$ cat config.mk
export PLATFORM = ihp-sg13g2
export DESIGN_NAME = uart_rx_fifo
export DESIGN_NICKNAME = d
export VERILOG_FILES = /design/src/rtl/uart_rx_fifo.sv
export SDC_FILE = /design/constraint.sdc
export NUM_CORES = 1
export LEC_CHECK = 0
export ABC_AREA = 1
export BUFFER_PORTS_ARGS = -buffer_cell sg13g2_buf_2
export CAP_MARGIN = 20
export CORE_AREA = 18 18 151 286
export CTS_CLUSTER_SIZE = 4
export DETAILED_ROUTE_END_ITERATION = 12
export DIE_AREA = 0 0 169 304
export PLACE_DENSITY_LB_ADDON = 0.05
export SETUP_SLACK_MARGIN = 0.4
export SYNTH_ARGS = -nofsm -noshare
export SYNTH_HDL_FRONTEND = slang
export SYNTH_SLANG_ARGS = --single-unit
$ cat constraint.sdc
create_clock -name clk -period 3 [get_ports clk]
set_input_delay 0.15 -clock clk [delete_from_list [all_inputs] [get_ports clk]]
set_output_delay 0.15 -clock clk [all_outputs]
set_load 0.005 [all_outputs]
$ cat src/rtl/uart_rx_fifo.sv
// Receive-side byte buffer behind the UART receiver.
// Captures each character once, stores {fe, byte} in a circular FIFO, and exposes a first-word-fall-through read port.
module uart_rx_fifo #(
    parameter int DEPTH = 16,
    parameter int AW    = 4
) (
    input  logic          clk,
    input  logic          clr,
    input  logic          rdrf,
    input  logic [7:0]    rx_data,
    input  logic          fe,
    output logic          rdrf_clr,
    input  logic          rd_en,
    output logic [7:0]    rd_data,
    output logic          rd_fe,
    output logic          empty,
    output logic          full,
    output logic [AW:0]   count,
    output logic          ovf,
    input  logic          ovf_clr
);

    typedef enum logic [0:0] {
        IDLE = 1'b0,
        ACK  = 1'b1
    } state_t;

    localparam logic [AW:0]   FULL_CNT = (AW + 1)'(DEPTH);
    localparam logic [AW:0]   CNT_ONE  = (AW + 1)'(1);
    localparam logic [AW-1:0] PTR_ONE  = AW'(1);

    state_t        state_r;
    state_t        state_s;
    logic          wr_req_s;
    logic          wr_ok_s;
    logic          rd_ok_s;
    logic          drop_s;
    logic          empty_s;
    logic          full_s;
    logic [AW-1:0] wp_r;
    logic [AW-1:0] rp_r;
    logic [AW:0]   count_r;
    logic [AW:0]   count_s;
    logic          ovf_r;
    logic [8:0]    mem_r [DEPTH];
    logic [8:0]    head_s;

    assign empty_s = (count_r == {(AW + 1){1'b0}});
    assign full_s  = (count_r == FULL_CNT);
    // Full is judged on the pre-edge count, so a capture while full drops even if a pop frees a slot.
    assign wr_ok_s = wr_req_s & ~full_s;
    assign drop_s  = wr_req_s & full_s;
    assign rd_ok_s = rd_en & ~empty_s;
    assign head_s  = mem_r[rp_r];

    // Capture FSM next-state: one capture per rdrf assertion.
    always_comb begin
        state_s  = state_r;
        wr_req_s = 1'b0;
        case (state_r)
            IDLE: begin
                if (rdrf) begin
                    wr_req_s = 1'b1;
                    state_s  = ACK;
                end else begin
                    state_s  = IDLE;
                end
            end
            ACK: begin
                if (!rdrf) begin
                    state_s = IDLE;
                end else begin
                    state_s = ACK;
                end
            end
            default: state_s = IDLE;
        endcase
    end

    // Occupancy next value: write-only increments, read-only decrements.
    always_comb begin
        count_s = count_r;
        case ({wr_ok_s, rd_ok_s})
            2'b10:   count_s = count_r + CNT_ONE;
            2'b01:   count_s = count_r - CNT_ONE;
            default: count_s = count_r;
        endcase
    end

    // Control state, pointers, occupancy and sticky overflow.
    always_ff @(posedge clk or posedge clr) begin
        if (clr) begin
            state_r <= IDLE;
            wp_r    <= {AW{1'b0}};
            rp_r    <= {AW{1'b0}};
            count_r <= {(AW + 1){1'b0}};
            ovf_r   <= 1'b0;
        end else begin
            state_r <= state_s;
            count_r <= count_s;
            if (wr_ok_s) begin
                wp_r <= wp_r + PTR_ONE;
            end
            if (rd_ok_s) begin
                rp_r <= rp_r + PTR_ONE;
            end
            if (drop_s) begin
                ovf_r <= 1'b1;
            end else if (ovf_clr) begin
                ovf_r <= 1'b0;
            end
        end
    end

    // Entry storage; contents survive reset.
    always_ff @(posedge clk) begin
        if (wr_ok_s) begin
            mem_r[wp_r] <= {fe, rx_data};
        end
    end

    assign rdrf_clr = (state_r == ACK);
    assign rd_data  = empty_s ? 8'h00 : head_s[7:0];
    assign rd_fe    = empty_s ? 1'b0  : head_s[8];
    assign empty    = empty_s;
    assign full     = full_s;
    assign count    = count_r;
    assign ovf      = ovf_r;

endmodule

### After elaboration in Yosys (flattened, before gate mapping)

Memories as Yosys holds them, arrays and structs flattened.
Cells that the tools add are included.
W data, S select, Z words.

| storage, ports and cells | value |
|---|---|
| register bits | 15 |
| RAM bits | 144 |
| input bits | 14 |
| output and inout bits | 18 |
| word-level logic and storage cells | 30 |
| memories kept | 1 |

| operators by class | value |
|---|---|
| add/sub/neg operators | 4 |
| equality and inequality tests | 3 |
| mux-type cells | 9 |
| bitwise logic cells | 5 |
| reduce and logical (&&, ||, !) cells | 3 |

Memories:

| memory | depth | bits a word | rd ports | clocked after Yosys merged registers in | write ports | RTL line | source |
|---|---|---|---|---|---|---|---|
| mem_r | 16 | 9 | 1 | 0 | 1 | 45 | `logic [8:0] mem_r [DEPTH];` |

Operator list:

| operator | count |
|---|---|
| $pmux W5 S2 | 1 |
| $add A4 B1 Y4 const B | 2 |
| $mux W8 | 1 |
| $mux W1 | 7 |
| $add A5 B1 Y5 const B | 1 |
| $eq A5 B5 Y1 const B | 1 |
| $logic_not A5 Y1 | 1 |
| $sub A5 B1 Y5 const B | 1 |
| $reduce_bool A2 Y1 | 2 |
| $and A1 B1 Y1 | 3 |
| $eq A2 B1 Y1 const B | 1 |
| $eq A2 B2 Y1 const B | 1 |
| $not A1 Y1 | 2 |

### Longest topological paths before layout

Gate-level depths: netlist of run 1.

| depth | value |
|---|---|
| word-level depth | 5 |
| mapped depth | 12 |
| gate-level depth less buffers | 12 |

### Worst setup path before layout of run 1

OpenSTA, ideal clock, no wires.

| timing | value |
|---|---|
| kind | reg2reg |
| from | register count_r[0], in the netlist count[0] |
| to | register count_r[3], in the netlist count[3] |
| setup time | 0.118 ns |
| data arrival time | 0.978 ns |
| required time | 2.882 ns |
| slack | 1.903 ns |
| stages on the path, launching flop included | 11 |
| buffers on the path | 0 |
| clock period less this slack | 1.097 ns |
| cell sequence | dfrbpq_1 -> nor2_2 -> nand3_1 -> nand2_2 -> nand2_2 -> xnor2_1 -> inv_1 -> nand3_1 -> nand2_2 -> nand2_2 -> nand2_2 |

| between the ends | value |
|---|---|
| cells in the longest elaborated chain, start to end | 5 |
| elaborated cells on any way between the ends | 12 |
| classes of those cells | add/sub: 2; eq/ne: 3; mux: 1; bitwise: 4; reduce/logical: 2 |

RTL lines:

| what | RTL line | source |
|---|---|---|
| start, declared | 42 | `logic [AW:0] count_r;` |
| start signal, assigned | 96 | `count_r <= {(AW + 1){1'b0}};` |
| start signal, assigned | 100 | `count_r <= count_s;` |
| $eq A5 B5 Y1 or $logic_not A5 Y1 (tied branches) | 49, 48 |  |
| $not A1 Y1 (on tied branches) | 51, 53 |  |
| $and A1 B1 Y1 (on tied branches) | 51, 53 |  |
| $eq A2 B1 Y1 or $eq A2 B2 Y1 (tied branches) | 83 | `case ({wr_ok_s, rd_ok_s})` |
| $pmux W5 S2 or $reduce_bool A2 Y1 (tied branches) | n/a |  |

Several ways; a longest one is shown, not always the timed one.
A chain may end at the register's enable or synchronous reset.

### Worst setup path after layout of run 1

| timing | value |
|---|---|
| from | register rp_r[1] |
| to | output port rd_fe |

| between the ends | value |
|---|---|
| cells in the longest elaborated chain, start to end | 2 |

RTL lines:

| what | RTL line | source |
|---|---|---|
| start, declared | 41 | `logic [AW-1:0] rp_r;` |
| start signal, assigned | 95 | `rp_r <= {AW{1'b0}};` |
| start signal, assigned | 105 | `rp_r <= rp_r + PTR_ONE;` |
| $mem_v2 Z16 W9 | n/a |  |
| $mux W1 | 124 | `assign rd_fe = empty_s ? 1'b0 : head_s[8];` |
| end, declared | 15 | `output logic rd_fe,` |

No other way between the ends.

==> flow_summary.ini, run 1 <==
[drt]
postRouteAntennaNets = 0
wl_metal3_um = 11500
drcViolationCount = 0
wl_metal2_um = 17400
vias = 6363
drtPass1Iterations = 4
drt-wirelength-per-cell_um = 26.8
drt_wl_total_um = 29500
drt_iter0_drc = 295
wl_metal4_um = 609
routed_via_density = 5.79

[clock_network]
clock_latency_ns = 0.38
cts_tree = done
clk_pin_slew_ns = 0.03
clock_sinks = 159
clk_path_buf_depth = 3
cts_resized = 0
cts_max_level = 5
postCtsSetupBuffers = 0
cts-root-buf = buf_8
cts_made_buffers = 49

[critical_path]
r2r_cells = 8
crit_chain = inv_1, buf_1, buf_1, nand3_1, nand3_1, nand3_1, a21oi_1, buf_2
start_kind = register
critPathCaptureType = output port
cp_top_family = buffers and inverters
critPathKind = reg2out
crit_required_ns = 2.85
worstPathMaxFanout = 8
crit_top_cell = nand3_1
cp_slowest_stage_delay_ns = 0.25
arrival_ns = 1.84
critPathBufInv = 4
cp_num_cells = 8
slowest_stage = buf_1

[sta]
tightest_slew_ns = 0.271
hold_violations = 0
fin_tns_setup_ns = 0
drv_fanout = 1
rsz0062_at_grt = false
max_slew_margin_pct = 89.2
min_period_over_period_pct = 66.4
period_minus_slack_ns = 1.99
clock.fmax_ghz = 0.502
setup_violations = 0
worst_clock_skew_ns = 0.00936
slew_violations = 0

[placed_design]
hpwl_um = 22200
gp_congestion = 0.436
io_buffers = 31
postPlaceCellArea_um2 = 15100

[final_layout]
fillCellCount = 2123
fin_util_pct = 47.7
fin_area_um2 = 16700
fin_nets = 1114
area_growth_syn_to_layout_pct = 20.9
n_antenna_cell = 0
drive_gt1_share_pct = 9.55

[synth]
ys_types = 24
yosysTopAreaCell = dfrbpq_1
synth_warnings = 1
syn_area_per_cell_um2 = 16.2
synth_common_cells = 186 x nand2_1, 159 x dfrbpq_1, 152 x o21ai_1, 96 x nand3_1, 72 x nand2b_1
yosysMostFrequentCell = nand2_1
synth_top_area_share_pct = 56.3
synthesis.area_um2 = 13800
ys_seq_elements = 159
yosys-top-cells-area = dfrbpq_1 56%, o21ai_1 10%, nand2_1 9.8%, nand3_1 6.3%, nand2b_1 4.7%
seq_area_frac_synth_pct = 56.3
syn_inst = 852
synth_flop_cell = dfrbpq_1

[grt]
first_global_vias = 6390
grtUsageTotal_pct = 7.92
grt_antenna_before_repair = 0
grt_overflow = 0
grt_max_degree = 17
grt_pass1_wl_um = 45000

[floorplanning]
design.core.area_um2 = 35100
initial_core_util_pct = 39.5
rows = 70
fp.dieW_um = 169
die_h_um = 304
ios = 32
n_tap_cell = 0
design.die.area_um2 = 51400

[power_and_ir_drop]
power_density_nw_per_um2 = 527
power.total_uw = 8820
leakage_uw = 1.22
ir_drop_mv = 7.74

[worst_hold_path]
hold_path.class = in2reg
hold_path_depth = 3

[flow_run]
drv_cap = 0

[run_status]
status = finished, violations left
violations = fanout limit
==> layout by cell type, fill, tap and decap left out <==
cell type	netlist	routed
nor2b_2	3	3
nand2_2	9	9
buf_1	27	84
nand3_1	96	96
a21oi_2	1	1
nand2b_1	72	72
xor2_1	1	1
o21ai_1	152	152
nor2b_1	1	1
nand3b_1	1	1
a22oi_1	23	23
tiehi	1	144
a21oi_1	24	24
nor2_1	6	6
a221oi_1	1	1
nor2_2	8	8
buf_2	24	31
inv_1	27	28
xnor2_1	8	8
nor3_2	4	4
buf_8	0	33
dlygate4sd3_1	0	6
dfrbpq_1	159	159
nand2_1	186	186
buf_16	0	16
nor3_1	2	2
==> flip-flops by register name, summed over array words and instances (netlist names) <==
register and cells:
count 5, mem_r 144, ovf 1, rdrf_clr 1, rp_r 4, wp_r 4
==> repair_timing <==
action                                  4_1_cts  5_1_grt
endpoints found under the hold margin         8        0
hold buffers                                  6        0
endpoints found under the setup margin        0        0
==> cell type report <==
| class | instances | area, um2 | area share [%] |
|---|---|---|---|
| Sequential cell | 159 | 7790 | 46.6 |
| Multi-Input combinational cell | 598 | 5250 | 31.4 |
| Clock buffer | 49 | 1500 | 8.99 |
| Tie cell | 144 | 1050 | 6.25 |
| Timing Repair Buffer | 121 | 989 | 5.91 |
| Inverter | 27 | 147 | 0.878 |
| Clock inverter | 1 | 5.44 | 0.0325 |
==> layer usage <==
metal   up-vias  GRT usage, %  share of wire (%)
Metal5        -             0                  0
Metal4        0             0                2.1
Metal3      107          11.1                 39
Metal2     2926          21.8                 59
Metal1     3330             -                  -
==> cells by family (layout without fill, tap and decap cells) <==
logic type / Yosys count / count (layout) / share of synthesized area (%)
other: 1 / 144 / 0.0524
and+or+nand+nor: 388 / 388 / 23.5
DFF: 159 / 159 / 56.3
buffers and inverters: 94 / 198 / 5.73
AOI/OAI and AO/OA: 201 / 201 / 13.5
xor gates and xnor gates: 9 / 9 / 0.944
==> worst reg2reg max path, stage delays in order (launching register included) <==
cell and delay [ns]:
dfrbpq_1 0.25, nor2_2 0.09, nand3_1 0.06, nand2_2 0.17
nor3_2 0.15, nand2_1 0.22, buf_1 0.20, buf_1 0.20
o21ai_1 0.12
==> metrics by stage <==
stage	hold slack [ns]	setup WS, ns	instances
6_report	0.0223	1.01	1099
5_1_grt	0.0126	0.851	1099
4_1_cts	0.00182	0.966	1099
3_5_place_dp	0.250	1.38	1043
3_3_place_gp	0.249	1.39	1043
2_1_floorplan	0.182	1.90	995
==> worst paths after layout <==
path | end | slack [ns] | from
max in group asynchronous | rp_r[0] | 2.45 | clr
min in group asynchronous | ovf | 0.22 | clr
min reg2reg | mem_r[8][0] | 0.28 | mem_r[8][0]
min | mem_r[4][5] | 0.02 | rx_data[5]
max reg2reg | mem_r[9][0] | 1.39 | count[0]
max | rd_fe | 1.01 | rp_r[1]
==> where the power goes <==
| part | internal (uW) | switching, uW |
|---|---|---|
| combinational | 834 | 1240 |
| sequential | 4100 | 349 |
| clock | 1580 | 711 |
(Power assumes the default switching activity.)
==> run 2: changes to the inputs <==
clock period = 2.09 ns   (was 3 ns; I/O delays follow)
==> run 2 against run 1 <==
  * The run still ends with fanout limit unresolved
  * Sequential power grew 44%
  * First-iteration DRC count grew 19%
  * Worst hold slack gained 0.0020 ns
  * Via count grew 0.83%
  * Clock skew is essentially flat
  * Wire length grew 1.4%
  * Largest cell class unchanged
==> flow_summary.ini, run 2 (same netlist as run 1, synthesis figures left out) <==
[sta]
setup_violations = 0
fin_tns_setup_ns = 0
slew_violations = 0
rsz0062_at_grt = false
tightest_slew_ns = 0.283
worst_clock_skew_ns = 0.00914
min_period_over_period_pct = 75.9
drv_fanout = 1
max_slew_margin_pct = 88.7
fin_ws_ns = 0.503
period_minus_slack_ns = 1.59
hold_violations = 0
clock.fmax_ghz = 0.630

[drt]
postRouteAntennaNets = 0
drt_iter0_drc = 351
wl_metal2_um = 17800
drcViolationCount = 0
vias = 6416
drt-wirelength-per-cell_um = 26.9
routed_via_density = 5.78
top_layer = Metal4
drt_wl_total_um = 29900
wl_metal3_um = 11000
drtPass1Iterations = 4
wl_metal4_um = 1070

[final_layout]
final_common_cell = nand2_1
instances_no_fill = 1110
largest_reg_flops = 144
drive_gt1_share_pct = 13.0
layout_common_cells = 185 x nand2_1, 157 x dfrbpq_1, 152 x o21ai_1, 144 x tiehi, 96 x nand3_1
area_growth_syn_to_layout_pct = 23.4
n_antenna_cell = 0
fin_area_um2 = 17100
fin_nets = 1125
top_register = mem_r

[placed_design]
dpl_worst_slack_ns = 0.588
gp_congestion = 0.436
dp_cells = 1047
io_buffers = 31
hpwl_um = 23100
postPlaceCellArea_um2 = 15200

[critical_path]
arrival_ns = 1.48
worstPathMaxFanout = 8
start_kind = register
critPathCaptureType = output port
crit_required_ns = 1.99
critPathKind = reg2out

[power_and_ir_drop]
leakage_uw = 1.21
power_density_nw_per_um2 = 758
power.total_uw = 13000
ir_drop_mv = 16.7

[clock_network]
cts_tree = done
clock_sinks = 159
cts_max_level = 5
clk_pin_slew_ns = 0.03
clk_path_buf_depth = 3
cts_made_buffers = 49
clock_latency_ns = 0.38
cts-root-buf = buf_8

[grt]
grt_antenna_before_repair = 0
grt_overflow = 0
grtUsageTotal_pct = 8.00
grt_pass1_wl_um = 44800
grt_max_degree = 17
first_global_vias = 6228

[floorplanning]
fp.dieW_um = 169
rows = 70
n_tap_cell = 0
ios = 32
design.core.area_um2 = 35100
design.die.area_um2 = 51400
die_h_um = 304
initial_core_util_pct = 39.5

[run_status]
status = finished, violations left
violations = fanout limit

[worst_hold_path]
hold_path.class = in2reg

[flow_run]
drv_cap = 0
## run 2: area by class of cell
| class | count | area, um2 |
|---|---|---|
| clock buffer | 49 | 1500 |
| fill | 2112 | 18000 |
| timing repair buffer | 132 | 1270 |
| clock inverter | 1 | 5.44 |
| sequential | 159 | 7790 |
| multi-input combinational | 598 | 5300 |
| tie | 144 | 1050 |
| inverter | 27 | 169 |
## run 2: final timing paths
path	cells after the start	slack, ns	startpoint	end
setup / recovery	7	0.50	rp_r[0]	rd_fe
hold / removal	3	0.02	fe	mem_r[5][8]
setup reg to reg	10	0.65	count[1]	count[4]
hold reg to reg	2	0.29	mem_r[9][1]	mem_r[9][1]
max in group asynchronous	3	1.58	clr	wp_r[2]
min in group asynchronous	2	0.16	clr	ovf
## run 2: per-stage QoR
step	utilization, %	hold WS [ns]
finish	48.7	0.0242
global route	48.7	0.0123
CTS	48.1	0.00440
floorplan	-	0.137
global placement	43.3	0.204
detailed placement	43.3	0.205
## run 2: where the power goes
part,switching [uW],internal [uW]
combinational,1860,1420
clock,1010,2270
sequential,504,5890
total,3370,9580
## run 2: critical path, cell delays in order (launching register included)
cell and delay [ns]:
dfrbpq_2 0.23, nor2_2 0.17, buf_2 0.19, a22oi_1 0.10, nand3_1 0.05, nand3_1 0.10, a21oi_2 0.15, buf_2 0.12
## run 2: layer usage
metal | vias to the layer above | track usage [%]
Metal1 | 3358 | -
Metal2 | 2937 | 23.0
Metal3 | 121 | 10.4
Metal4 | 0 | 0.0609
Metal5 | - | 0
## run 2: what timing repair did
action | CTS | global route
pin swaps | 0 | 10
hold buffers | 9 | 0
endpoints found under the hold margin | 16 | 0
setup buffers | 0 | 4
gates resized for setup | 21 | 37
setup endpoints to repair | 9 | 9
==> run 3: changes to the inputs <==
clock period = 1.49 ns   (was 2.09 ns; I/O delays follow)
==> run 3 against run 2 <==
  * Total power grew 49%
  * The run ends with fanout limit, setup timing unresolved
  * Highest routed layer unchanged
  * First-iteration DRC count rose by 8.3%
  * Largest power group unchanged
  * Worst hold slack improved by 0.0094 ns
  * Critical path depth up 1
  * Sequential share of layout area fell by 5.2 points
==> flow_summary.ini, run 3 (same netlist as run 1, synthesis figures left out) <==
[drt]
drcViolationCount = 0
drtPass1Iterations = 4
postRouteAntennaNets = 0
drt_iter0_drc = 380
vias = 6669
drt_wl_total_um = 30400
routed_via_density = 5.63
drt-wirelength-per-cell_um = 25.6

[placed_design]
dp_cells = 1062
gp_congestion = 0.436
io_buffers = 31
hpwl_um = 22500

[sta]
hold_violations = 0
tightest_slew_ns = 0.336
fin_tns_setup_ns = -0.0313
drv_fanout = 1
fin_ws_ns = -0.0152
min_period_over_period_pct = 101
rsz0062_at_grt = true
max_slew_margin_pct = 86.6
worst_clock_skew_ns = 0.00740
setup_violations = 3
slew_violations = 0
period_minus_slack_ns = 1.51
clock.fmax_ghz = 0.664

[worst_hold_path]
hold_start = rx_data[5]
hold_path.class = in2reg

[critical_path]
worstPathMaxFanout = 7
r2r_cells = 13
startpoint = rp_r[0]
start_kind = register
arrival_ns = 1.43
crit_required_ns = 1.42
rr_startpoint = count[0]
critPathCaptureType = output port
critPathKind = reg2out
ff2ff_setup_slack_ns = 0.17
rr_endpoint = count[3]
crit_end = rd_fe

[grt]
grt_antenna_before_repair = 0
grtUsageTotal_pct = 8.17
grt_max_degree = 17
grt_pass1_wl_um = 46800
first_global_vias = 6701
grt_overflow = 0

[final_layout]
fillCellCount = 1989
largest_reg_flops = 144
n_antenna_cell = 0
fin_nets = 1199
final_common_cell = dfrbpq_1
drive_gt1_share_pct = 25.7
top_register = mem_r
area_growth_syn_to_layout_pct = 39.5
layout_common_cells = 153 x dfrbpq_1, 152 x o21ai_1, 144 x tiehi, 117 x nand2_1, 96 x nand3_1
instances_no_fill = 1185

[power_and_ir_drop]
leakage_uw = 1.12
power_density_nw_per_um2 = 998
ir_drop_mv = 9.28

[clock_network]
cts_tree = done
clk_path_buf_depth = 3
cts_made_buffers = 49
clk_pin_slew_ns = 0.03
clock_sinks = 159
cts_max_level = 5
cts-root-buf = buf_8
clock_latency_ns = 0.37

[run_status]
violations = fanout limit, setup timing
status = finished, violations left

[floorplanning]
die_h_um = 304
ios = 32
design.die.area_um2 = 51400
n_tap_cell = 0
rows = 70
initial_core_util_pct = 39.5
fp.dieW_um = 169
design.core.area_um2 = 35100

[flow_run]
drv_cap = 0
==> run 3: cell count changes in the layout (fill, tap and decap cells not counted), sizes merged <==
cell and delta:
dlygate4sd3 -2, buf +77
==> run 3: power by group <==
part | total [uW] | switching (uW) | internal [uW]
logic | 5610 | 2780 | 2820
clock network | 4630 | 1440 | 3190
registers | 9040 | 770 | 8270
total | 19300 | 4990 | 14300
==> run 3: area by class of cell <==
| cell class | count | area [um2] | area share (%) |
|---|---|---|---|
| inverters | 27 | 160 | 0.827 |
| flip-flops and latches | 159 | 7800 | 40.4 |
| multi-input cells | 598 | 5570 | 28.9 |
| tie cells | 144 | 1050 | 5.41 |
| repair buffers | 206 | 3210 | 16.6 |
| clock inverters | 1 | 5.44 | 0.0282 |
| clock buffers | 50 | 1510 | 7.83 |
==> run 3: routing by layer <==
| metal | vias up | routed length, um | global-route usage (%) |
|---|---|---|---|
| Metal3 | 124 | 11100 | 10.8 |
| Metal2 | 3033 | 18500 | 22.9 |
| Metal1 | 3512 | - | - |
| Metal4 | 0 | 821 | 0.392 |
| Metal5 | - | 0 | 0 |
==> run 3: worst min-delay path by stage <==
stage                     cells past startpoint            to  slack [ns]
after floorplan                               0      rdrf_clr        0.11
after global placement                        1      rdrf_clr        0.17
after detailed placement                      1      rdrf_clr        0.18
after CTS                                     3  mem_r[15][5]        0.02
after global routing                          3  mem_r[15][5]        0.04
final                                         3  mem_r[15][5]        0.03
==> run 3: per-stage QoR <==
stage               utilization [%]  hold WS, ns  cell area [um2]  worst slack [ns]  total power, uW
global route                   55.1       0.0352            19300            -0.138            20300
global placement               43.9        0.173            15400            0.0859            13400
floorplan                         -        0.107            14900             0.408            11600
CTS                            53.4       0.0181            18700           -0.0430            18900
detailed placement             43.9        0.177            15400            0.0575            13400
finish                         55.1       0.0336            19300           -0.0152            19300
==> run 3: worst max-delay path, stage by stage (launching register included) <==
cell and delay, ns:
dfrbpq_2 0.24, nor2_2 0.13, buf_8 0.11, buf_8 0.07, a22oi_1 0.06, nand3_1 0.05, nand3_1 0.12, a21oi_2 0.16
buf_2 0.12
==> run 3: what timing repair did <==
item                                    CTS  global route
hold buffers                              7             0
setup buffers                            50            15
resized for setup                       216            79
endpoints found under the hold margin    16             0
pin swaps                                30            28
endpoints found under the setup margin  163           162
